==> src/rtl/round_off_param_if.sv <==
// Request/result bundle for the rounding stage between the alignment shifter and the packer.
interface round_off_param_if #(
  parameter int unsigned IN_W  = 64,
  parameter int unsigned OUT_W = 32,
  parameter int unsigned K_W   = 6,
  parameter int unsigned NBT_W = $clog2(OUT_W + 1)
);
  logic             start;
  logic [1:0]       mode;
  logic [IN_W-1:0]  shifted_mantissa;
  logic [K_W-1:0]   k_in;
  logic             busy;
  logic             done;
  logic [OUT_W-1:0] mantissa_out;
  logic [NBT_W-1:0] nbt_out;
  logic             inexact;
  logic             carry_out;
  logic             sat;

  modport master (
    output start, mode, shifted_mantissa, k_in,
    input  busy, done, mantissa_out, nbt_out, inexact, carry_out, sat
  );

  modport slave (
    input  start, mode, shifted_mantissa, k_in,
    output busy, done, mantissa_out, nbt_out, inexact, carry_out, sat
  );
endinterface

==> src/rtl/round_off_param.sv <==
// Extracts an OUT_W-bit field from an aligned mantissa, keeps the top nbt bits (set by k)
// and rounds to that width in one of four modes. Three-step sequencer, one op per 4 cycles.
module round_off_param #(
  parameter int unsigned IN_W      = 64,
  parameter int unsigned OUT_W     = 32,
  parameter int unsigned K_W       = 6,
  parameter int unsigned MSB_POS   = 61,
  parameter int unsigned BASE_BITS = 26,
  parameter int unsigned NBT_W     = $clog2(OUT_W + 1)
) (
  input logic              clk,
  input logic              rst,
  round_off_param_if.slave bus
);

  localparam int unsigned RAW_W = K_W + 2;
  localparam int unsigned POS_W = $clog2(IN_W);

  typedef enum logic [1:0] {StIdle, StAlign, StRound, StDone} state_e;

  state_e state_q, state_d;

  // Operation latched at accept time
  logic [IN_W-1:0]  mant_q;
  logic [K_W-1:0]   k_q;
  logic [1:0]       mode_q;

  // Alignment results
  logic [NBT_W-1:0] nbt_q;
  logic [OUT_W-1:0] mask_q;
  logic             guard_q;
  logic             sticky_q;
  logic             sat_q;

  // Result registers, held until the next completed op
  logic [OUT_W-1:0] mant_out_q;
  logic [NBT_W-1:0] nbt_out_q;
  logic             inexact_q;
  logic             carry_q;
  logic             sat_out_q;

  // ---------------------------------------------------------------------------
  // Sequencer
  // ---------------------------------------------------------------------------
  always_comb begin
    state_d = state_q;
    unique case (state_q)
      StIdle:  if (bus.start) state_d = StAlign;
      StAlign: state_d = StRound;
      StRound: state_d = StDone;
      StDone:  state_d = StIdle;
      default: state_d = StIdle;
    endcase
  end

  always_ff @(posedge clk or posedge rst) begin
    if (rst) begin
      state_q <= StIdle;
    end else begin
      state_q <= state_d;
    end
  end

  // ---------------------------------------------------------------------------
  // Alignment: kept-bit count, mask, guard and sticky
  // ---------------------------------------------------------------------------
  logic signed [RAW_W-1:0] k_ext;
  logic signed [RAW_W-1:0] raw_nbt;
  logic [NBT_W-1:0]        nbt_d;
  logic                    sat_d;
  logic [POS_W-1:0]        gpos;
  logic [IN_W-1:0]         below_mask;
  logic [OUT_W-1:0]        mask_d;
  logic                    guard_d;
  logic                    sticky_d;

  always_comb begin
    k_ext   = $signed({{2{k_q[K_W-1]}}, k_q});
    raw_nbt = '0;
    nbt_d   = '0;
    sat_d   = 1'b0;
    // Negative k keeps one extra bit relative to the positive branch
    if (k_q[K_W-1]) begin
      raw_nbt = $signed(RAW_W'(BASE_BITS)) + $signed(RAW_W'(1)) + k_ext;
    end else begin
      raw_nbt = $signed(RAW_W'(BASE_BITS)) - k_ext;
    end
    if (raw_nbt[RAW_W-1]) begin
      nbt_d = '0;
      sat_d = 1'b1;
    end else if (raw_nbt > $signed(RAW_W'(OUT_W))) begin
      nbt_d = NBT_W'(OUT_W);
      sat_d = 1'b1;
    end else begin
      nbt_d = NBT_W'(raw_nbt);
    end
    // Guard sits one below the kept LSB; at nbt==OUT_W this falls just under the field
    gpos       = POS_W'(MSB_POS) - POS_W'(nbt_d);
    mask_d     = ~({OUT_W{1'b1}} >> nbt_d);
    guard_d    = mant_q[gpos];
    below_mask = (IN_W'(1) << gpos) - IN_W'(1);
    sticky_d   = |(mant_q & below_mask);
  end

  // ---------------------------------------------------------------------------
  // Rounding
  // ---------------------------------------------------------------------------
  logic [OUT_W-1:0] ext;
  logic [OUT_W-1:0] kept;
  logic [NBT_W-1:0] lsb_sh;
  logic [OUT_W:0]   weight;
  logic             kept_lsb;
  logic             incr;
  logic [OUT_W:0]   sum;

  always_comb begin
    ext    = mant_q[MSB_POS -: OUT_W];
    kept   = ext & mask_q;
    lsb_sh = NBT_W'(OUT_W) - nbt_q;
    // At nbt==0 the weight lands on bit OUT_W, so the kept LSB reads as 0 and any
    // increment shows up purely as carry
    weight   = (OUT_W + 1)'(1) << lsb_sh;
    kept_lsb = |(kept & weight[OUT_W-1:0]);
    incr     = 1'b0;
    unique case (mode_q)
      2'b00:   incr = 1'b0;
      2'b01:   incr = guard_q & (sticky_q | kept_lsb);
      2'b10:   incr = guard_q;
      2'b11:   incr = guard_q | sticky_q;
      default: incr = 1'b0;
    endcase
    sum = {1'b0, kept} + (incr ? weight : '0);
  end

  // ---------------------------------------------------------------------------
  // Datapath registers
  // ---------------------------------------------------------------------------
  always_ff @(posedge clk or posedge rst) begin
    if (rst) begin
      mant_q     <= '0;
      k_q        <= '0;
      mode_q     <= '0;
      nbt_q      <= '0;
      mask_q     <= '0;
      guard_q    <= 1'b0;
      sticky_q   <= 1'b0;
      sat_q      <= 1'b0;
      mant_out_q <= '0;
      nbt_out_q  <= '0;
      inexact_q  <= 1'b0;
      carry_q    <= 1'b0;
      sat_out_q  <= 1'b0;
    end else begin
      if (state_q == StIdle && bus.start) begin
        mant_q <= bus.shifted_mantissa;
        k_q    <= bus.k_in;
        mode_q <= bus.mode;
      end
      if (state_q == StAlign) begin
        nbt_q    <= nbt_d;
        mask_q   <= mask_d;
        guard_q  <= guard_d;
        sticky_q <= sticky_d;
        sat_q    <= sat_d;
      end
      if (state_q == StRound) begin
        mant_out_q <= sum[OUT_W-1:0] & mask_q;
        carry_q    <= sum[OUT_W];
        inexact_q  <= guard_q | sticky_q;
        nbt_out_q  <= nbt_q;
        sat_out_q  <= sat_q;
      end
    end
  end

  assign bus.busy         = (state_q != StIdle);
  assign bus.done         = (state_q == StDone);
  assign bus.mantissa_out = mant_out_q;
  assign bus.nbt_out      = nbt_out_q;
  assign bus.inexact      = inexact_q;
  assign bus.carry_out    = carry_q;
  assign bus.sat          = sat_out_q;

endmodule
==> src/flat_wrapper.sv <==
// flat-port wrapper written by rule: the top's interface ports become plain ports
module round_off_param_flat 
#(
  parameter int unsigned IN_W      = 64,
  parameter int unsigned OUT_W     = 32,
  parameter int unsigned K_W       = 6,
  parameter int unsigned MSB_POS   = 61,
  parameter int unsigned BASE_BITS = 26,
  parameter int unsigned NBT_W     = $clog2(OUT_W + 1)
)
  (clk, rst, bus_start, bus_mode, bus_shifted_mantissa, bus_k_in, bus_busy, bus_done, bus_mantissa_out, bus_nbt_out, bus_inexact, bus_carry_out, bus_sat);
  round_off_param_if #(.IN_W(IN_W), .OUT_W(OUT_W), .K_W(K_W), .NBT_W(NBT_W)) bus_i ();
  input logic clk;
  input logic rst;
  input wire logic [$bits(bus_i.start)-1:0] bus_start;
  input wire logic [$bits(bus_i.mode)-1:0] bus_mode;
  input wire logic [$bits(bus_i.shifted_mantissa)-1:0] bus_shifted_mantissa;
  input wire logic [$bits(bus_i.k_in)-1:0] bus_k_in;
  output wire logic [$bits(bus_i.busy)-1:0] bus_busy;
  output wire logic [$bits(bus_i.done)-1:0] bus_done;
  output wire logic [$bits(bus_i.mantissa_out)-1:0] bus_mantissa_out;
  output wire logic [$bits(bus_i.nbt_out)-1:0] bus_nbt_out;
  output wire logic [$bits(bus_i.inexact)-1:0] bus_inexact;
  output wire logic [$bits(bus_i.carry_out)-1:0] bus_carry_out;
  output wire logic [$bits(bus_i.sat)-1:0] bus_sat;
  assign bus_i.start = bus_start;
  assign bus_i.mode = bus_mode;
  assign bus_i.shifted_mantissa = bus_shifted_mantissa;
  assign bus_i.k_in = bus_k_in;
  assign bus_busy = bus_i.busy;
  assign bus_done = bus_i.done;
  assign bus_mantissa_out = bus_i.mantissa_out;
  assign bus_nbt_out = bus_i.nbt_out;
  assign bus_inexact = bus_i.inexact;
  assign bus_carry_out = bus_i.carry_out;
  assign bus_sat = bus_i.sat;
  round_off_param #(.IN_W(IN_W), .OUT_W(OUT_W), .K_W(K_W), .MSB_POS(MSB_POS), .BASE_BITS(BASE_BITS), .NBT_W(NBT_W)) u_core (.clk(clk), .rst(rst), .bus(bus_i));
endmodule
==> config.mk <==
export PLATFORM = asap7
export DESIGN_NAME = round_off_param_flat
export DESIGN_NICKNAME = d
export VERILOG_FILES = /design/src/rtl/round_off_param_if.sv /design/src/rtl/round_off_param.sv /design/src/flat_wrapper.sv
export SDC_FILE = /design/constraint.sdc
export NUM_CORES = 1
export LEC_CHECK = 0
export ABC_AREA = 1
export BUFFER_PORTS_ARGS = -buffer_cell BUFx2_ASAP7_75t_R
export CAP_MARGIN = 20
export CORE_MARGIN = 1
export CORE_UTILIZATION = 55
export CORNER = WC
export DETAILED_ROUTE_END_ITERATION = 10
export PLACE_DENSITY_LB_ADDON = 0.05
export SYNTH_ARGS = -nofsm -noshare
export SYNTH_HDL_FRONTEND = slang
export SYNTH_SLANG_ARGS = --single-unit
==> constraint.sdc <==
# times in ps, capacitances in fF
create_clock -name clk -period 790 [get_ports clk]
set_clock_uncertainty 10 [all_clocks]
set_input_delay 79 -clock clk [delete_from_list [all_inputs] [get_ports clk]]
set_output_delay 79 -clock clk [all_outputs]
set_load 0.5 [all_outputs]
==> asap7_excerpts/config.mk <==
# From asap7/config.mk (excerpt)
# A value set with ?= is a default, which the design's own settings replace.
export DONT_USE_CELLS          = *x1p*_ASAP7* *xp*_ASAP7*
export DONT_USE_CELLS          += SDF* ICG*
export IO_PLACER_H             ?= M4
export IO_PLACER_V             ?= M5
export MIN_ROUTING_LAYER       ?= M2
export MIN_CLK_ROUTING_LAYER   ?= M4
export MAX_ROUTING_LAYER       ?= M7
==> asap7_excerpts/tech.lef <==
# From asap7/lef/asap7_tech_1x_201209.lef (excerpt)
LAYER M2
  TYPE ROUTING ;
  DIRECTION HORIZONTAL ;
  WIDTH 0.018 ;
  PITCH 0.045 0.036 ;
END M2
LAYER M3
  TYPE ROUTING ;
  DIRECTION VERTICAL ;
  PITCH 0.036 ;
  WIDTH 0.018 ;
END M3
LAYER M4
  TYPE ROUTING ;
  DIRECTION HORIZONTAL ;
  PITCH 0.048 ;
  WIDTH 0.024 ;
END M4
LAYER M5
  TYPE ROUTING ;
  DIRECTION VERTICAL ;
  PITCH 0.048 ;
  WIDTH 0.024 ;
END M5
LAYER M6
  TYPE ROUTING ;
  DIRECTION HORIZONTAL ;
  PITCH 0.064 ;
  WIDTH 0.032 ;
END M6
LAYER M7
  TYPE ROUTING ;
  DIRECTION VERTICAL ;
  PITCH 0.064 ;
  WIDTH 0.032 ;
  TYPE ROUTING ;
  DIRECTION VERTICAL ;
END M7
# From asap7/lef/asap7sc7p5t_28_R_1x_220121a.lef (excerpt)
SITE asap7sc7p5t
  CLASS CORE ;
  SIZE 0.054 BY 0.270 ;
END asap7sc7p5t
==> asap7_excerpts/setRC.tcl <==
# From asap7/setRC.tcl (excerpt)
# Resistance in kohm and capacitance in fF, per um of wire. Final timing uses extracted values instead.
set_layer_rc -layer M2 -resistance 4.62311E-02 -capacitance 1.84542E-01
set_layer_rc -layer M3 -resistance 3.63251E-02 -capacitance 1.53955E-01
set_layer_rc -layer M4 -resistance 2.03083E-02 -capacitance 1.89434E-01
set_layer_rc -layer M5 -resistance 1.93005E-02 -capacitance 1.71593E-01
set_layer_rc -layer M6 -resistance 1.18619E-02 -capacitance 1.76146E-01
set_layer_rc -layer M7 -resistance 1.25311E-02 -capacitance 1.47030E-01
set_wire_rc -signal -resistance 3.23151E-02 -capacitance 1.73323E-01
set_wire_rc -clock -resistance 5.13971E-02 -capacitance 1.44549E-01
==> asap7_excerpts/cells.lib <==
/* Excerpt of the cell library that the flow read, with its values unchanged. It holds, for a
   selection of cell families, the type with the most total area after synthesis of run 1. It also
   covers part of the worst setup path after synthesis of run 1. Delay tables are given for some
   arcs of that path, cut to the rows and columns near its slews and loads. Units and nominal
   conditions, the same in each file, are given once. Other cells, attributes and tables are
   omitted. */
/* asap7/lib/NLDM/asap7sc7p5t_AO_RVT_SS_nldm_211120.lib.gz */
library (asap7sc7p5t_AO_RVT_SS_nldm_211120) {
  delay_model : table_lookup;
  capacitive_load_unit (1,ff);
  leakage_power_unit : "1pW";
  time_unit : "1ps";
  voltage_unit : "1V";
  input_threshold_pct_fall : 50;
  input_threshold_pct_rise : 50;
  nom_temperature : 100;
  nom_voltage : 0.63;
  output_threshold_pct_fall : 50;
  output_threshold_pct_rise : 50;
  slew_lower_threshold_pct_fall : 10;
  slew_lower_threshold_pct_rise : 10;
  slew_upper_threshold_pct_fall : 90;
  slew_upper_threshold_pct_rise : 90;
  operating_conditions (PVT_0P63V_100C) {
    process : 1;
    temperature : 100;
    voltage : 0.63;
  }
  cell (AO21x1_ASAP7_75t_R) {
    area : 0.08748;
    leakage_power () {
      value : 1595.57;
    }
    pin (Y) {
      direction : output;
      function : "(A1 * A2) + (B)";
    }
    pin (A1) {
      direction : input;
      capacitance : 0.514506;
    }
    pin (A2) {
      direction : input;
      capacitance : 0.528252;
    }
    pin (B) {
      direction : input;
      capacitance : 0.529141;
    }
  }
}
/* asap7/lib/NLDM/asap7sc7p5t_INVBUF_RVT_SS_nldm_220122.lib.gz */
library (asap7sc7p5t_INVBUF_RVT_SS_nldm_211120) {
  lu_table_template (delay_template_7x7_x1) {
    variable_1 : input_net_transition;
    variable_2 : total_output_net_capacitance;
  }
  cell (BUFx6f_ASAP7_75t_R) {
    area : 0.1458;
    pin (Y) {
      direction : output;
      function : "A";
      timing () {
        related_pin : "A";
        timing_sense : positive_unate;
        timing_type : combinational;
        cell_rise (delay_template_7x7_x1) {
          index_1 ("40, 80, 160");
          index_2 ("5.76, 11.52");
          values ( \
            "36.4116, 43.1712", \
            "45.89, 52.7456", \
            "59.2984, 66.3618" \
          );
        }
      }
    }
    pin (A) {
      direction : input;
      capacitance : 1.11924;
    }
  }
  cell (INVx2_ASAP7_75t_R) {
    area : 0.05832;
    pin (Y) {
      direction : output;
      function : "!A";
      timing () {
        related_pin : "A";
        timing_sense : negative_unate;
        timing_type : combinational;
        cell_rise (delay_template_7x7_x1) {
          index_1 ("80, 160");
          index_2 ("2.88, 5.76, 11.52");
          values ( \
            "34.8508, 49.1032, 69.9361", \
            "46.119, 65.9546, 95.3076" \
          );
        }
      }
    }
    pin (A) {
      direction : input;
      capacitance : 1.10936;
    }
  }
}
/* asap7/lib/NLDM/asap7sc7p5t_OA_RVT_SS_nldm_211120.lib.gz */
library (asap7sc7p5t_OA_RVT_SS_nldm_211120) {
  cell (OAI21x1_ASAP7_75t_R) {
    area : 0.11664;
    leakage_power () {
      value : 1909.21;
    }
    pin (Y) {
      direction : output;
      function : "(!A1 * !A2) + (!B)";
    }
    pin (A1) {
      direction : input;
      capacitance : 1.02824;
    }
    pin (A2) {
      direction : input;
      capacitance : 0.874367;
    }
    pin (B) {
      direction : input;
      capacitance : 1.16756;
    }
  }
}
/* asap7/lib/NLDM/asap7sc7p5t_SEQ_RVT_SS_nldm_220123.lib */
library (asap7sc7p5t_SEQ_RVT_SS_nldm_220123) {
  lu_table_template (delay_template_7x7) {
    variable_1 : input_net_transition;
    variable_2 : total_output_net_capacitance;
  }
  cell (DFFASRHQNx1_ASAP7_75t_R) {
    area : 0.37908;
    leakage_power () {
      value : 4004.39;
    }
    pin (QN) {
      direction : output;
      function : "IQN";
      timing () {
        related_pin : "CLK";
        timing_sense : non_unate;
        timing_type : rising_edge;
        cell_fall (delay_template_7x7) {
          index_1 ("5, 10, 20");
          index_2 ("2.88, 5.76, 11.52, 23.04");
          values ( \
            "103.894, 124.444, 157.11, 215.258", \
            "105.75, 126.286, 158.988, 217.08", \
            "109.433, 129.978, 162.66, 220.817" \
          );
        }
      }
    }
    pin (CLK) {
      direction : input;
      capacitance : 0.433982;
    }
    pin (D) {
      direction : input;
      capacitance : 0.527811;
    }
    pin (RESETN) {
      direction : input;
      capacitance : 0.704025;
    }
    pin (SETN) {
      direction : input;
      capacitance : 1.02641;
    }
    ff (IQN,IQNN) {
      clear : "!SETN";
      clocked_on : "CLK";
      next_state : "!D";
      preset : "!RESETN";
    }
  }
}
/* asap7/lib/NLDM/asap7sc7p5t_SIMPLE_RVT_SS_nldm_211120.lib.gz */
library (asap7sc7p5t_SIMPLE_RVT_SS_nldm_211120) {
  lu_table_template (delay_template_7x7_x1) {
    variable_1 : input_net_transition;
    variable_2 : total_output_net_capacitance;
  }
  cell (NAND2x1_ASAP7_75t_R) {
    area : 0.08748;
    leakage_power () {
      value : 1019.9;
    }
    pin (Y) {
      direction : output;
      function : "(!A) + (!B)";
      timing () {
        related_pin : "A";
        timing_sense : negative_unate;
        timing_type : combinational;
        cell_fall (delay_template_7x7_x1) {
          index_1 ("20, 40, 80");
          index_2 ("0.72, 1.44, 2.88");
          values ( \
            "14.6827, 18.1063, 24.5065", \
            "18.3263, 22.4295, 29.7093", \
            "23.3257, 28.7459, 37.6811" \
          );
        }
      }
    }
    pin (A) {
      direction : input;
      capacitance : 0.924899;
    }
    pin (B) {
      direction : input;
      capacitance : 0.924444;
    }
  }
  cell (NOR2x1_ASAP7_75t_R) {
    area : 0.08748;
    leakage_power () {
      value : 1352.53;
    }
    pin (Y) {
      direction : output;
      function : "(!A * !B)";
      timing () {
        related_pin : "B";
        timing_sense : negative_unate;
        timing_type : combinational;
        cell_fall (delay_template_7x7_x1) {
          index_1 ("10, 20, 40, 80");
          index_2 ("0.72, 1.44, 2.88, 5.76, 11.52");
          values ( \
            "11.8605, 15.5936, 22.746, 36.7519, 64.6009", \
            "15.4593, 19.281, 26.4083, 40.5106, 68.3756", \
            "20.5977, 25.8017, 33.9297, 48.0459, 75.9674", \
            "27.8939, 35.2207, 46.3748, 63.4005, 91.3216" \
          );
        }
      }
    }
    pin (A) {
      direction : input;
      capacitance : 0.940205;
    }
    pin (B) {
      direction : input;
      capacitance : 0.955654;
    }
  }
}
Yosys cells after proc, flatten, opt, wreduce, memory -nomap -nowiden
Cells that the tools add are included.
{ "word_totals": {"ff_bits": 156, "inputBits": 75, "output_inout_bits": 43, "wordCells": 57} }
{ "op_classes": {"addsub": 6, "magnitude_cmp": 2, "eq_ne": 7, "n_shift": 3, "muxes": 11, "bitwise_logic": 8, "reduce_logical": 6} }
{ "ops": {"columns": ["operator", "count"], "rows": [
  ["bitwise AND 32 bit", 3],
  ["bitwise AND 64 bit", 1],
  ["OR reduction 64 bit", 1],
  ["<< shifter 1 x 6 -> 64 bit, first input constant", 1],
  ["subtractor 64 x 2 -> 64 bit, second input constant", 1],
  ["adder 32 x 33 -> 33 bit", 1],
  ["2-to-1 mux 33 bit", 1],
  ["<< shifter 1 x 6 -> 33 bit, first input constant", 1],
  ["inverter 32 bit", 1],
  ["OR reduction 32 bit", 1],
  ["right shift 32 x 6 -> 32 bit, first input constant", 1],
  ["2-to-1 mux 6 bit", 2],
  ["subtractor 6 bit, first input constant", 2],
  ["== test 2 bit, second input constant", 4],
  ["greater-than comparator 8 x 7 -> 1 bit, second input constant", 1],
  ["2-to-1 mux 8 bit", 1],
  ["case mux 2 bit (4 select lines)", 1],
  ["adder 6 x 6 -> 7 bit, first input constant", 1],
  ["< comparator 6 x 7 -> 1 bit, second input constant", 1],
  ["subtractor 6 x 6 -> 7 bit, first input constant", 1],
  ["binary-select mux 1 bit (select 6 bit)", 1],
  ["== test 2 x 1 -> 1 bit, second input constant", 2],
  ["zero test 2 bit", 2],
  ["case mux 1 bit (4 select lines)", 1],
  ["other kinds (7)", 10]
]} }

Logic depth before layout (Yosys ltp)
Gate-level depths: netlist of run 1.
{ "depth": {"word_depth": 10, "ltp_mapped": 23, "depth_no_buf": 21} }

Worst setup path after synthesis of run 1
Ideal clock, no wire load.
{ "synth_timing": {"path_kind": "reg-to-reg", "startpoint": "register u_core.nbt_q[2]", "endpoint": "register u_core.mant_out_q[28], in the netlist u_core.bus.mantissa_out[28]", "setup_ps": 36.7, "arrival_ps": 764.5, "required_ps": 743.3, "setup_slack_ps": -21.3, "path_stages_with_launch": 21, "n_path_buf": 1, "period_less_slack_ps": 811.3, "cell_sequence": "DFFASRHQNx1 -> INVx2 -> NOR2x2 -> NAND2x1 -> NOR2x1 -> AOI21x1 -> NAND2x1 -> NOR3x1 -> NAND2x1 -> OAI21x1 -> BUFx6f -> AOI21x1 -> XOR2x2 -> NOR2x1 -> NAND2x1 -> NOR2x2 -> NAND2x1 -> NOR2x1 -> NOR3x1 -> NOR2x1 -> OAI21x1"} }
{ "synth_via": {"elab_chain_len": 10} }
{ "synth_rtl": {"columns": ["item", "line", "text"], "rows": [
  ["start: declaration", "round_off_param.sv:29", "logic [NBT_W-1:0] nbt_q;"],
  ["start signal: assignment", "round_off_param.sv:160", "nbt_q <= nbt_d;"],
  ["subtractor 6 bit (*)", "round_off_param.sv:119", "lsb_sh = NBT_W'(OUT_W) - nbt_q;"],
  ["<< shifter 1 x 6 -> 33 bit (*)", "round_off_param.sv:122", "weight = (OUT_W + 1)'(1) << lsb_sh;"],
  ["bitwise AND 32 bit", "round_off_param.sv:123", "kept_lsb = |(kept & weight[OUT_W-1:0]);"],
  ["OR reduction 32 bit", "round_off_param.sv:123", null],
  ["OR 1 bit", "round_off_param.sv:127", "2'b01: incr = guard_q & (sticky_q | kept_lsb);"],
  ["bitwise AND 1 bit", "round_off_param.sv:127", null],
  ["case mux 1 bit (4 select lines)", "round_off_param.sv:125", "unique case (mode_q)"],
  ["2-to-1 mux 33 bit (*)", "round_off_param.sv:132", "sum = {1'b0, kept} + (incr ? weight : '0);"],
  ["adder 32 x 33 -> 33 bit (*)", "round_off_param.sv:132", null],
  ["bitwise AND 32 bit (*)", "round_off_param.sv:167", "mant_out_q <= sum[OUT_W-1:0] & mask_q;"],
  ["end signal: assignment", "round_off_param.sv:167", null],
  ["end: declaration", "round_off_param.sv:36", "logic [OUT_W-1:0] mant_out_q;"]
]} }
Mark *: on every way between the ends. The rest lies on a longest branch, timed or not.
A chain may end at the register's enable or synchronous reset.

Final worst setup path of run 1
{ "layout_timing": {"startpoint": "register u_core.nbt_q[0]", "endpoint": "register u_core.mant_out_q[25], in the netlist u_core.bus.mantissa_out[25]"} }
The elaborated chain is that of the path after synthesis.

Use of the excerpt's cells after synthesis of run 1
{ "synth_cell_usage": {"columns": ["lib_cell", "count", "total_area_um2"], "rows": [
  ["DFFASRHQNx1", 141, 53.450],
  ["NOR2x1", 211, 18.458],
  ["AO21x1", 161, 14.084],
  ["NAND2x1", 132, 11.547],
  ["OAI21x1", 77, 8.981],
  ["BUFx6f", 6, 0.875],
  ["INVx2", 6, 0.350],
  ["other types (38)", 628, 58.991],
  ["all cells", 1362, 166.737]
]} }

Slew, load and delay along the worst setup path after synthesis of run 1
Ideal clock, no wire load.
{ "synth_launch": {"path_kind": "reg-to-reg", "launch_clk_at_ps": 0.0} }
{ "synth_path_arcs": {"columns": ["lib_cell", "pins", "edge_in_out", "in_slew_ps", "fanout", "load_cap_fF", "cell_delay_ps"], "rows": [
  ["DFFASRHQNx1", "CLK to QN", "rise to fall", 0.0, 6, 6.16, 124.8],
  ["INVx2", "A to Y", "fall to rise", 90.6, 8, 5.83, 51.6],
  ["NOR2x2", "A to Y", "rise to fall", 62.8, 5, 3.77, 37.0],
  ["NAND2x1", "B to Y", "fall to rise", 37.7, 2, 2.02, 32.5],
  ["NOR2x1", "B to Y", "rise to fall", 46.5, 3, 3.11, 37.1],
  ["AOI21x1", "B to Y", "fall to rise", 41.2, 1, 0.92, 26.4],
  ["NAND2x1", "A to Y", "rise to fall", 31.5, 1, 1.15, 19.1],
  ["NOR3x1", "C to Y", "fall to rise", 18.0, 1, 0.92, 22.7],
  ["NAND2x1", "B to Y", "rise to fall", 26.5, 1, 0.87, 15.8],
  ["OAI21x1", "A2 to Y", "fall to rise", 17.0, 4, 4.74, 43.8],
  ["BUFx6f", "A to Y", "rise to rise", 77.7, 10, 8.48, 48.6],
  ["AOI21x1", "A2 to Y", "rise to fall", 28.2, 3, 2.38, 24.2],
  ["XOR2x2", "A to Y", "fall to rise", 44.0, 4, 4.15, 70.1],
  ["NOR2x1", "A to Y", "rise to fall", 38.4, 2, 1.82, 29.7],
  ["NAND2x1", "A to Y", "fall to rise", 30.9, 3, 3.42, 42.1],
  ["NOR2x2", "B to Y", "rise to fall", 60.8, 3, 2.50, 29.2],
  ["NAND2x1", "A to Y", "fall to rise", 29.7, 1, 0.96, 25.3],
  ["NOR2x1", "B to Y", "rise to fall", 27.9, 2, 1.73, 23.4],
  ["NOR3x1", "C to Y", "fall to rise", 27.8, 1, 0.96, 24.9],
  ["NOR2x1", "B to Y", "rise to fall", 28.2, 1, 0.87, 18.5],
  ["OAI21x1", "A2 to Y", "fall to rise", 19.8, 1, 0.53, 17.6]
]} }
{ "synth_capture": {"arrival_ps": 764.5, "required_ps": 743.3, "setup_slack_ps": -21.3} }

==> flow_summary.toml, run 1 <==
[sta]
hold_viol_final = 0
fmax_mhz = 1210
setup_viol = 21
setup_tns_ps = -484
rsz0062_at_grt = "yes"
slew_headroom_pct = 36.1
fin_crit_sh_pct = 104
fin_ws_ps = -34.8
final_max_slew_viol_count = 0
tightest_slew_ps = 204
min_period_ps = 825

[floorplan]
start_util_pct = 55.7
die_x_um = 19.4
dieArea_um2 = 377
placementRows = 64
die_y_um = 19.4
num_io_pins = 118
core_area_um2 = 300

[clock_network]
clockRootBuffer = "BUFx4"
cts_buffer_depth = 2
h-tree-depth = 4
cts_tree = "built"
clkLatencyLatePin_ps = 128
numClockSinks = 141
numCtsBuffers = 17
path_clk_slew_ps = 26

[yosys]
ys.flop_type = "DFFASRHQNx1"
synth_area_um2 = 167
synth_area_leaders = "DFFASRHQNx1 32%, NOR2x1 11%, AO21x1 8.4%, NAND2x1 6.9%, OAI21x1 5.4%"
synth_common_cells = "211 x NOR2x1, 190 x INVx1, 161 x AO21x1, 141 x DFFASRHQNx1, 132 x NAND2x1"
ys_async_sr_fraction_pct = 100
syn_area_per_cell_um2 = 0.122
synth.top_cell.area_share_pct = 32.1
syn-instance-count = 1362
ys_seq_area_share_pct = 32.1
synth_cell_types = 45
ys_ff_latch = 141
synth_warnings = 1
yosysMostFrequentCell = "NOR2x1"
synth_largest_area_cell = "DFFASRHQNx1"

[grt]
grt_util_all_layers_pct = 14.2
grt_overflow = 0
grt_pass1_vias = 13400
grt_pass1_wl_um = 6810
grt_start_max_net_pins = 58

[cells_and_area]
layout.nets = 2096
area_growth_pct = 35.6
diodes = 0
drive_above_1_share_pct = 40.9

[setup_path]
startpoint = "u_core.nbt_q[0]"
r2r_cells = 23
crit_required_ps = 873
cp.arrival_ps = 908
timing.rr.start = "u_core.nbt_q[0]"
crit_path_end_kind = "flop"
r2r_slack_ps = -35
path_max_fanout = 8
cp-start-kind = "flop"
crit_end = "u_core.bus.mantissa_out[25]"
r2r_end = "u_core.bus.mantissa_out[25]"
crit_type = "reg -> reg"

[drt]
wirelength_um = 4430
ant_nets = 0
drtIter0Drc = 303
via_per_inst = 6.71
drc = 0
drtPass1Iterations = 4
vias = 14500
routedWlPerCell_um = 2.05

[power_and_ir_drop]
p_per_area_nw_per_um2 = 6060
p_leak_nw = 2670
peakVddDrop_uv = 2580

[flow_run]
maxCapViolCount = 0

[outcome]
status = "finished, violations left"
violations = "negative setup slack"

[placed_design]
pre_cts_ws_ps = -47.9
dpl.hpwl_um = 3440
io_buffers = 110
place_congestion = 0.651

[hold_path]
hold_class = "in -> async"
==> sequential cells by signal, indices dropped and copies added, names as in the netlist <==
| register | count |
|---|---|
| u_core.mant_q | 64 |
| u_core.bus.mantissa_out | 26 |
| u_core.mask_q | 26 |
| u_core.bus.nbt_out | 5 |
| u_core.state_q | 2 |
| u_core.sticky_q | 1 |
| u_core.guard_q | 1 |
| u_core.bus.sat | 1 |
| u_core.bus.inexact | 1 |
| u_core.mode_q | 2 |
| u_core.bus.carry_out | 1 |
| u_core.sat_q | 1 |
| u_core.k_q | 6 |
| u_core.nbt_q | 4 |
==> power breakdown <==
group	total [mW]	internal, mW	switching [mW]
Clock	0.172	0.0881	0.0836
Sequential	0.322	0.256	0.0657
Combinational	0.876	0.388	0.485
Total	1.37	0.732	0.635
==> worst max-delay path, cell delays in order, from the launching register on <==
cell,delay [ps]
DFFASRHQNx1,103
BUFx3,40
NAND2x2,19
NOR2x2,23
BUFx6f,31
AND3x2,46
AOI21x1,21
NAND2x1,30
NOR3x1,23
NAND2x1,22
OAI21x1,24
BUFx6f,40
BUFx12f,30
AOI21x1,25
XNOR2x2,76
NOR2x2,35
NAND2x2,25
INVx2,15
NAND2x1,14
NAND2x1,23
AOI21x1,18
NAND2x1,38
OAI21x1,26
OAI21x1,22
==> area by class of cell <==
cell class                 instances  area [µm²]
multi-input combinational        956         103
fill                            1533        73.4
sequential                       141        53.5
timing repair buffer             560        43.8
inverter                         197        9.13
tie                              148        6.47
tap                              128        3.73
clock buffer                      19        3.72
clock inverter                    13        2.95
==> metal layers <==
metal  wire (µm)  global-route usage (%)  vias up
M1             -                       -     5572
M2          1530                    30.9     7855
M3          2370                    31.6      957
M4           408                    2.82      126
M5           126                    3.15        0
M6             0                       0        0
M7             0                       0        -
==> metrics by stage <==
stage | hold WS, ps | power (mW) | area [µm²] | utilization (%) | std cells
final | 17.4 | 1.37 | 226 | 75.5 | 2162
after global routing | 13.3 | 1.41 | 226 | 75.5 | 2162
after CTS | 0.361 | 1.34 | 223 | 74.6 | 2142
after detailed placement | 73.3 | 1.12 | 200 | 66.7 | 1929
after global placement | 72.5 | 1.12 | 200 | 66.7 | 1929
after floorplan | 69.6 | 0.952 | 174 | - | 1508
==> worst min path at each step <==
stage,startpoint,end,slack (ps),cells after the start
4_1_cts,bus_start,u_core.state_q[0],0.4,3
6_report,rst,u_core.mant_q[55],17,3
3_3_place_gp,u_core.bus.mantissa_out[18],u_core.bus.mantissa_out[18],72,1
2_1_floorplan,u_core.bus.mantissa_out[19],u_core.bus.mantissa_out[19],70,1
5_1_grt,bus_shifted_mantissa[11],u_core.mant_q[11],13,4
3_5_place_dp,u_core.bus.mantissa_out[19],u_core.bus.mantissa_out[19],73,1
==> cell families (layout without fill, tap and decap cells) <==
| group | count (synthesis) | in the layout | share of synthesized area, % |
|---|---|---|---|
| compound gates | 387 | 387 | 24.4 |
| buf+inv | 263 | 789 | 8.44 |
| flops | 141 | 141 | 32.1 |
| other cells | 2 | 148 | 0.0525 |
| xor+xnor | 52 | 52 | 5.02 |
| simple gates | 510 | 510 | 29.5 |
| fa+ha+maj | 7 | 7 | 0.551 |
==> cell usage in the layout (no fill, tap or decap), types with 11 or more instances in the layout <==
cell	Yosys	routed
NAND2x2	8	33
OR3x1	15	15
INVx2	6	18
BUFx3	3	51
OAI21x1	77	77
AND2x2	33	32
AND3x1	37	33
BUFx10	0	16
BUFx2	56	481
AOI22x1	11	11
XNOR2x2	12	12
NAND2x1	132	107
INVx1	190	173
NOR2x1	211	198
AO21x1	161	160
DFFASRHQNx1	141	141
TIEHIx1	1	141
NOR2x2	16	29
AOI21x1	76	76
NAND3x1	18	16
XOR2x2	38	38
BUFx6f	6	24
OA21x2	31	31
==> repair_timing <==
item                                   4_1_cts  5_1_grt
setup buffers                               32       20
cloned                                       3        0
pin swaps                                   50       56
setup endpoints to repair                   22       24
resized for setup                           79       29
hold buffers                               146        1
endpoints found under the hold margin      128        1
(Power assumes the default switching activity.)
==> inputs of run 2 (changes only) <==
--- a/config.mk
+++ b/config.mk
@@ -13,6 +13,7 @@
 export CORNER = WC
 export DETAILED_ROUTE_END_ITERATION = 10
 export PLACE_DENSITY_LB_ADDON = 0.05
+export RECOVER_POWER = 25
 export SYNTH_ARGS = -nofsm -noshare
 export SYNTH_HDL_FRONTEND = slang
 export SYNTH_SLANG_ARGS = --single-unit
==> run 2 against run 1 <==
Against the previous run: the run ends with max-capacitance violations, max-slew violations, negative setup slack unresolved; sequential power is essentially flat; cell area is essentially flat; highest routed layer unchanged; clock power is essentially flat; final cell count is the same; core utilization is essentially flat; critical path depth shrank 3; count of clock-buffer cells in the layout is the same; largest cell class unchanged; sequential share of layout area is essentially flat; maximum frequency shrank 0.20%; routed wire length is essentially flat; critical endpoint unchanged; combinational power is essentially flat.
==> flow_summary.toml, run 2 (synthesized netlist as in run 1, its figures left out) <==
[power_and_ir_drop]
power.total_mw = 1.37
p_sw_share_pct = 46.3
p_per_area_nw_per_um2 = 6060
combPwrFrac_pct = 63.9
p_int_mw = 0.733
p_leak_nw = 2670
clkPwrFrac_pct = 12.6
power_frac_seq_pct = 23.5
switchingPower_mw = 0.634
peakVddDrop_uv = 2580

[setup_path]
cp-start-kind = "flop"
crit_type = "reg -> reg"
cp_slowest_stage_delay_ps = 122
critPathMostFrequentCell = "NAND2x1"
crit_required_ps = 872
startpoint = "u_core.nbt_q[3]"
crit_family = "simple AND/OR/NAND/NOR gates"
path_max_fanout = 8
r2r_slack_ps = -36
path_cells = "BUFx3, AND5x1, NAND2x1, NAND2x1, NOR2x1, NAND2x1, OAI21x1, BUFx6f, BUFx12f, AOI21x1, XNOR2x2, NOR2x2, NAND2x2, INVx2, NAND2x1, NAND2x1, AOI21x1, NAND2x1, OAI21x1, OAI21x1"
crit_path_end_kind = "flop"
timing.rr.start = "u_core.nbt_q[3]"
cp.arrival_ps = 909
worst-path-buf-inv = 4
critPathSlowestCell = "DFFASRHQNx1"

[drt]
drtIter0Drc = 298
drtPass1Iterations = 4
ant_nets = 0
via_per_inst = 6.71
wirelength_um = 4420
drc = 0
m2Wirelength_um = 1530
dr_wl_m3_um = 2360
routedWlPerCell_um = 2.05
vias = 14500
highest_layer = "M5"
m4WireLength_um = 412

[cells_and_area]
diodes = 0
seq_area_um2 = 53.5
layout.nets = 2096
fillers = 1537
layout.cells.non_filler = 2162
mostFrequentLayoutCells = "482 x BUFx2, 198 x NOR2x1, 174 x INVx1"
largest_reg_flops = 64
drive_above_1_share_pct = 40.8
multi_input_area_um2 = 103
area_growth_pct = 35.5
finalInstanceArea_um2 = 226
largest-register = "u_core.mant_q"
layout_commonest_cell = "BUFx2"

[sta]
fmax_mhz = 1210
rsz0062_at_grt = "yes"
tightest_slew_ps = 746
fin_ws_ps = -36.5
hold_viol_final = 0
final_max_slew_viol_count = 106
fin_crit_sh_pct = 105
min_period_ps = 826
setup_viol = 21
slew_headroom_pct = -133

[floorplan]
die_x_um = 19.4
num_io_pins = 118
core_area_um2 = 300
start_util_pct = 55.7
dieArea_um2 = 377
placementRows = 64
die_y_um = 19.4

[grt]
grt_util_all_layers_pct = 14.2
grt_pass1_wl_um = 6810
grt_start_max_net_pins = 58
grt_overflow = 0
grt_pass1_vias = 13400

[placed_design]
placed_cells = 1929
pre_cts_ws_ps = -47.9
dpl.hpwl_um = 3440
io_buffers = 110
place_congestion = 0.651
placed_cell_area_um2 = 200

[clock_network]
clkLatencyLatePin_ps = 128
clockRootBuffer = "BUFx4"
numClockSinks = 141
numCtsBuffers = 17
h-tree-depth = 4
cts_tree = "built"
path_clk_slew_ps = 28
cts_buffer_depth = 2

[hold_path]
hold_class = "in -> reg"
min_from = "bus_shifted_mantissa[13]"

[outcome]
status = "finished, violations left"
violations = "max-capacitance violations, max-slew violations, negative setup slack"

[flow_run]
maxCapViolCount = 1
run 2: changes by cell type in the layout (fill, tap and decap cells not counted):
cell	delta
INVx1	+1
BUFx5	-1
INVx4	-1
BUFx2	+1
run 2: power groups by stage:
stage	registers, mW	clock network, mW	logic [mW]
6_report	0.322	0.172	0.875
4_1_cts	0.321	0.173	0.849
3_5_place_dp	0.324	0	0.800
3_3_place_gp	0.323	0	0.795
5_1_grt	0.326	0.179	0.907
2_1_floorplan	0.317	0	0.635
run 2: area by class of cell:
cell class / instances / share of cell area, %
clock buffer: 19 / 1.65
clock inverter: 13 / 1.30
inverter: 197 / 4.02
multi-input combinational: 956 / 45.5
sequential: 141 / 23.7
tap: 128 / 1.65
tie: 148 / 2.86
timing repair buffer: 560 / 19.4
run 2: metrics by stage:
| step | hold WS, ps | TNS [ps] | utilization [%] |
|---|---|---|---|
| after floorplan | 69.6 | -131 | - |
| after global placement | 72.5 | -569 | 66.7 |
| after detailed placement | 73.3 | -739 | 66.7 |
| after CTS | 0.361 | -236 | 74.6 |
| after global routing | 13.3 | -975 | 75.5 |
| final | 21.2 | -530 | 75.5 |
run 2: routing by layer:
metal	track usage, %	vias up
M4	2.82	125
M7	0	-
M3	31.6	979
M5	3.15	0
M2	30.9	7831
M1	-	5571
M6	0	0
run 2: worst paths after layout:
path / depth (start not counted) / to
max: 20 / u_core.bus.mantissa_out[25]
min: 4 / u_core.mant_q[13]
max reg2reg: 20 / u_core.bus.mantissa_out[25]
min reg2reg: 1 / u_core.bus.mantissa_out[18]
max in group asynchronous: 4 / u_core.bus.nbt_out[3]
min in group asynchronous: 3 / u_core.mant_q[55]
run 2: worst register-to-register path: stages, from the launching register on:
cell and delay [ps]:
DFFASRHQNx1 122, BUFx3 57, AND5x1 77, NAND2x1 26, NAND2x1 26, NOR2x1 27, NAND2x1 28, OAI21x1 24
BUFx6f 40, BUFx12f 30, AOI21x1 27, XNOR2x2 76, NOR2x2 37, NAND2x2 26, INVx2 15, NAND2x1 14
NAND2x1 23, AOI21x1 18, NAND2x1 38, OAI21x1 27, OAI21x1 22
run 2: what timing repair did:
| action | 4_1_cts | 5_1_grt |
|---|---|---|
| hold buffers | 146 | 1 |
| cloned | 3 | 0 |
| resized for setup | 79 | 29 |
| endpoints found under the hold margin | 128 | 1 |
| pin swaps | 50 | 56 |
| setup buffers | 32 | 20 |
| setup endpoints to repair | 22 | 24 |
==> inputs of run 3 (changes only) <==
--- a/config.mk
+++ b/config.mk
@@ -13,7 +13,7 @@
 export CORNER = WC
 export DETAILED_ROUTE_END_ITERATION = 10
 export PLACE_DENSITY_LB_ADDON = 0.05
-export RECOVER_POWER = 25
+export RECOVER_POWER = 100
 export SYNTH_ARGS = -nofsm -noshare
 export SYNTH_HDL_FRONTEND = slang
 export SYNTH_SLANG_ARGS = --single-unit
==> run 3 against run 2 <==
Against the previous run: the run still ends with max-capacitance violations, max-slew violations, negative setup slack unresolved; cell area barely moved; sequential power is essentially flat; power is essentially flat; register-to-register slack gained 3 ps; combinational power hardly changed; setup slack gained 3.4 ps; non-clock buffer count unchanged; clock power about the same; via count about the same; largest cell class unchanged.
==> flow_summary.toml, run 3 (synthesized netlist as in run 1, its figures left out) <==
[cells_and_area]
layout.nets = 2096
finalInstanceArea_um2 = 226
drive_above_1_share_pct = 40.8
fillers = 1540
layout_commonest_cell = "BUFx2"
mostFrequentLayoutCells = "488 x BUFx2, 198 x NOR2x1, 175 x INVx1"
largest_reg_flops = 64
largest-register = "u_core.mant_q"
final_util_pct = 75.4
diodes = 0
area_growth_pct = 35.4

[clock_network]
cts_buffer_depth = 2
clkLatencyLatePin_ps = 129
cts_tree = "built"
h-tree-depth = 4
numCtsBuffers = 17
numClockSinks = 141
clockRootBuffer = "BUFx4"
path_clk_slew_ps = 28

[outcome]
violations = "max-capacitance violations, max-slew violations, negative setup slack"
status = "finished, violations left"

[drt]
routedWlPerCell_um = 2.05
drc = 0
ant_nets = 0
vias = 14500
wirelength_um = 4430
drtIter0Drc = 270
drtPass1Iterations = 4
via_per_inst = 6.71

[floorplan]
dieArea_um2 = 377
die_x_um = 19.4
core_area_um2 = 300
placementRows = 64
num_io_pins = 118
start_util_pct = 55.7
die_y_um = 19.4

[setup_path]
crit_type = "reg -> reg"
r2r_cells = 18
critical_path_depth = 18
cp.arrival_ps = 908
critPathSlowestCell = "DFFASRHQNx1"
worst-path-buf-inv = 3
crit_path_end_kind = "flop"
path_cells = "BUFx3, AND5x1, NAND2x1, NAND2x1, NOR2x1, NAND2x1, OAI21x1, BUFx6f, BUFx6f, AOI21x1, XNOR2x1, NOR2x2, AOI21x1, NAND2x1, OAI21x1, OAI21x1, XOR2x2, OAI21x1"
crit_required_ps = 875
crit_family = "simple AND/OR/NAND/NOR gates"
cp_slowest_stage_delay_ps = 122
path_max_fanout = 8
cp-start-kind = "flop"

[sta]
fin_ws_ps = -33.1
tightest_slew_ps = 750
setup_viol = 21
min_period_ps = 823
fin_crit_sh_pct = 104
slew_headroom_pct = -134
fmax_mhz = 1210
rsz0062_at_grt = "yes"
setup_tns_ps = -476
final_max_slew_viol_count = 137
hold_viol_final = 0

[grt]
grt_start_max_net_pins = 58
grt_util_all_layers_pct = 14.2
grt_pass1_vias = 13400
grt_pass1_wl_um = 6810
grt_overflow = 0

[placed_design]
dpl.hpwl_um = 3440
place_congestion = 0.651
pre_cts_ws_ps = -47.9
placed_cell_area_um2 = 200
io_buffers = 110

[hold_path]
hold_class = "in -> reg"
hold_depth = 4

[power_and_ir_drop]
peakVddDrop_uv = 2580
p_leak_nw = 2660
p_per_area_nw_per_um2 = 6060
power.total_mw = 1.37

[flow_run]
maxCapViolCount = 1
[run 3: per-layer routing]
metal | global-route usage, % | vias up | part of all wire (%) | routed length [µm]
M7 | 0 | - | 0 | 0
M6 | 0 | 0 | 0 | 0
M5 | 3.15 | 0 | 2.9 | 128
M4 | 2.82 | 128 | 9.3 | 414
M3 | 31.6 | 974 | 53 | 2370
M2 | 30.9 | 7838 | 34 | 1530
M1 | - | 5571 | - | -
[run 3: tightest hold or removal path: cells and delay by family]
family          cells  cell delay (ps)
buf+inv             3               75
compound gates      1               30
[run 3: worst paths after layout]
kind	start	end	slack (ps)
max	u_core.nbt_q[3]	u_core.bus.mantissa_out[26]	-33
min	bus_shifted_mantissa[13]	u_core.mant_q[13]	21
max reg2reg	u_core.nbt_q[3]	u_core.bus.mantissa_out[26]	-33
min reg2reg	u_core.bus.mantissa_out[18]	u_core.bus.mantissa_out[18]	73
max in group asynchronous	rst	u_core.bus.nbt_out[2]	191
min in group asynchronous	rst	u_core.mant_q[55]	183
[run 3: per-stage QoR]
stage	hold WS, ps	cells
3_3_place_gp	72.5	1929
3_5_place_dp	73.3	1929
2_1_floorplan	69.6	1508
4_1_cts	0.361	2142
5_1_grt	13.3	2162
6_report	20.7	2162
[run 3: layout make-up]
cell class | instances | area [µm²] | area share [%]
Timing Repair Buffer | 560 | 43.5 | 19.3
Clock inverter | 13 | 2.95 | 1.30
Tie cell | 148 | 6.47 | 2.87
Clock buffer | 19 | 3.72 | 1.65
Multi-Input combinational cell | 956 | 103 | 45.6
Tap cell | 128 | 3.73 | 1.65
Sequential cell | 141 | 53.5 | 23.7
Inverter | 197 | 9.07 | 4.02
[run 3: repair_timing]
action,CTS,global route
endpoints found under the hold margin,128,1
pin swaps,50,56
hold buffers,146,1
setup buffers,32,20
gates cloned,3,0
endpoints found under the setup margin,22,24
resized for setup,79,29
[run 3: report_power, final]
group	total, mW	switching (mW)	internal (mW)
sequential	0.322	0.0657	0.256
clock	0.172	0.0840	0.0881
combinational	0.874	0.484	0.388
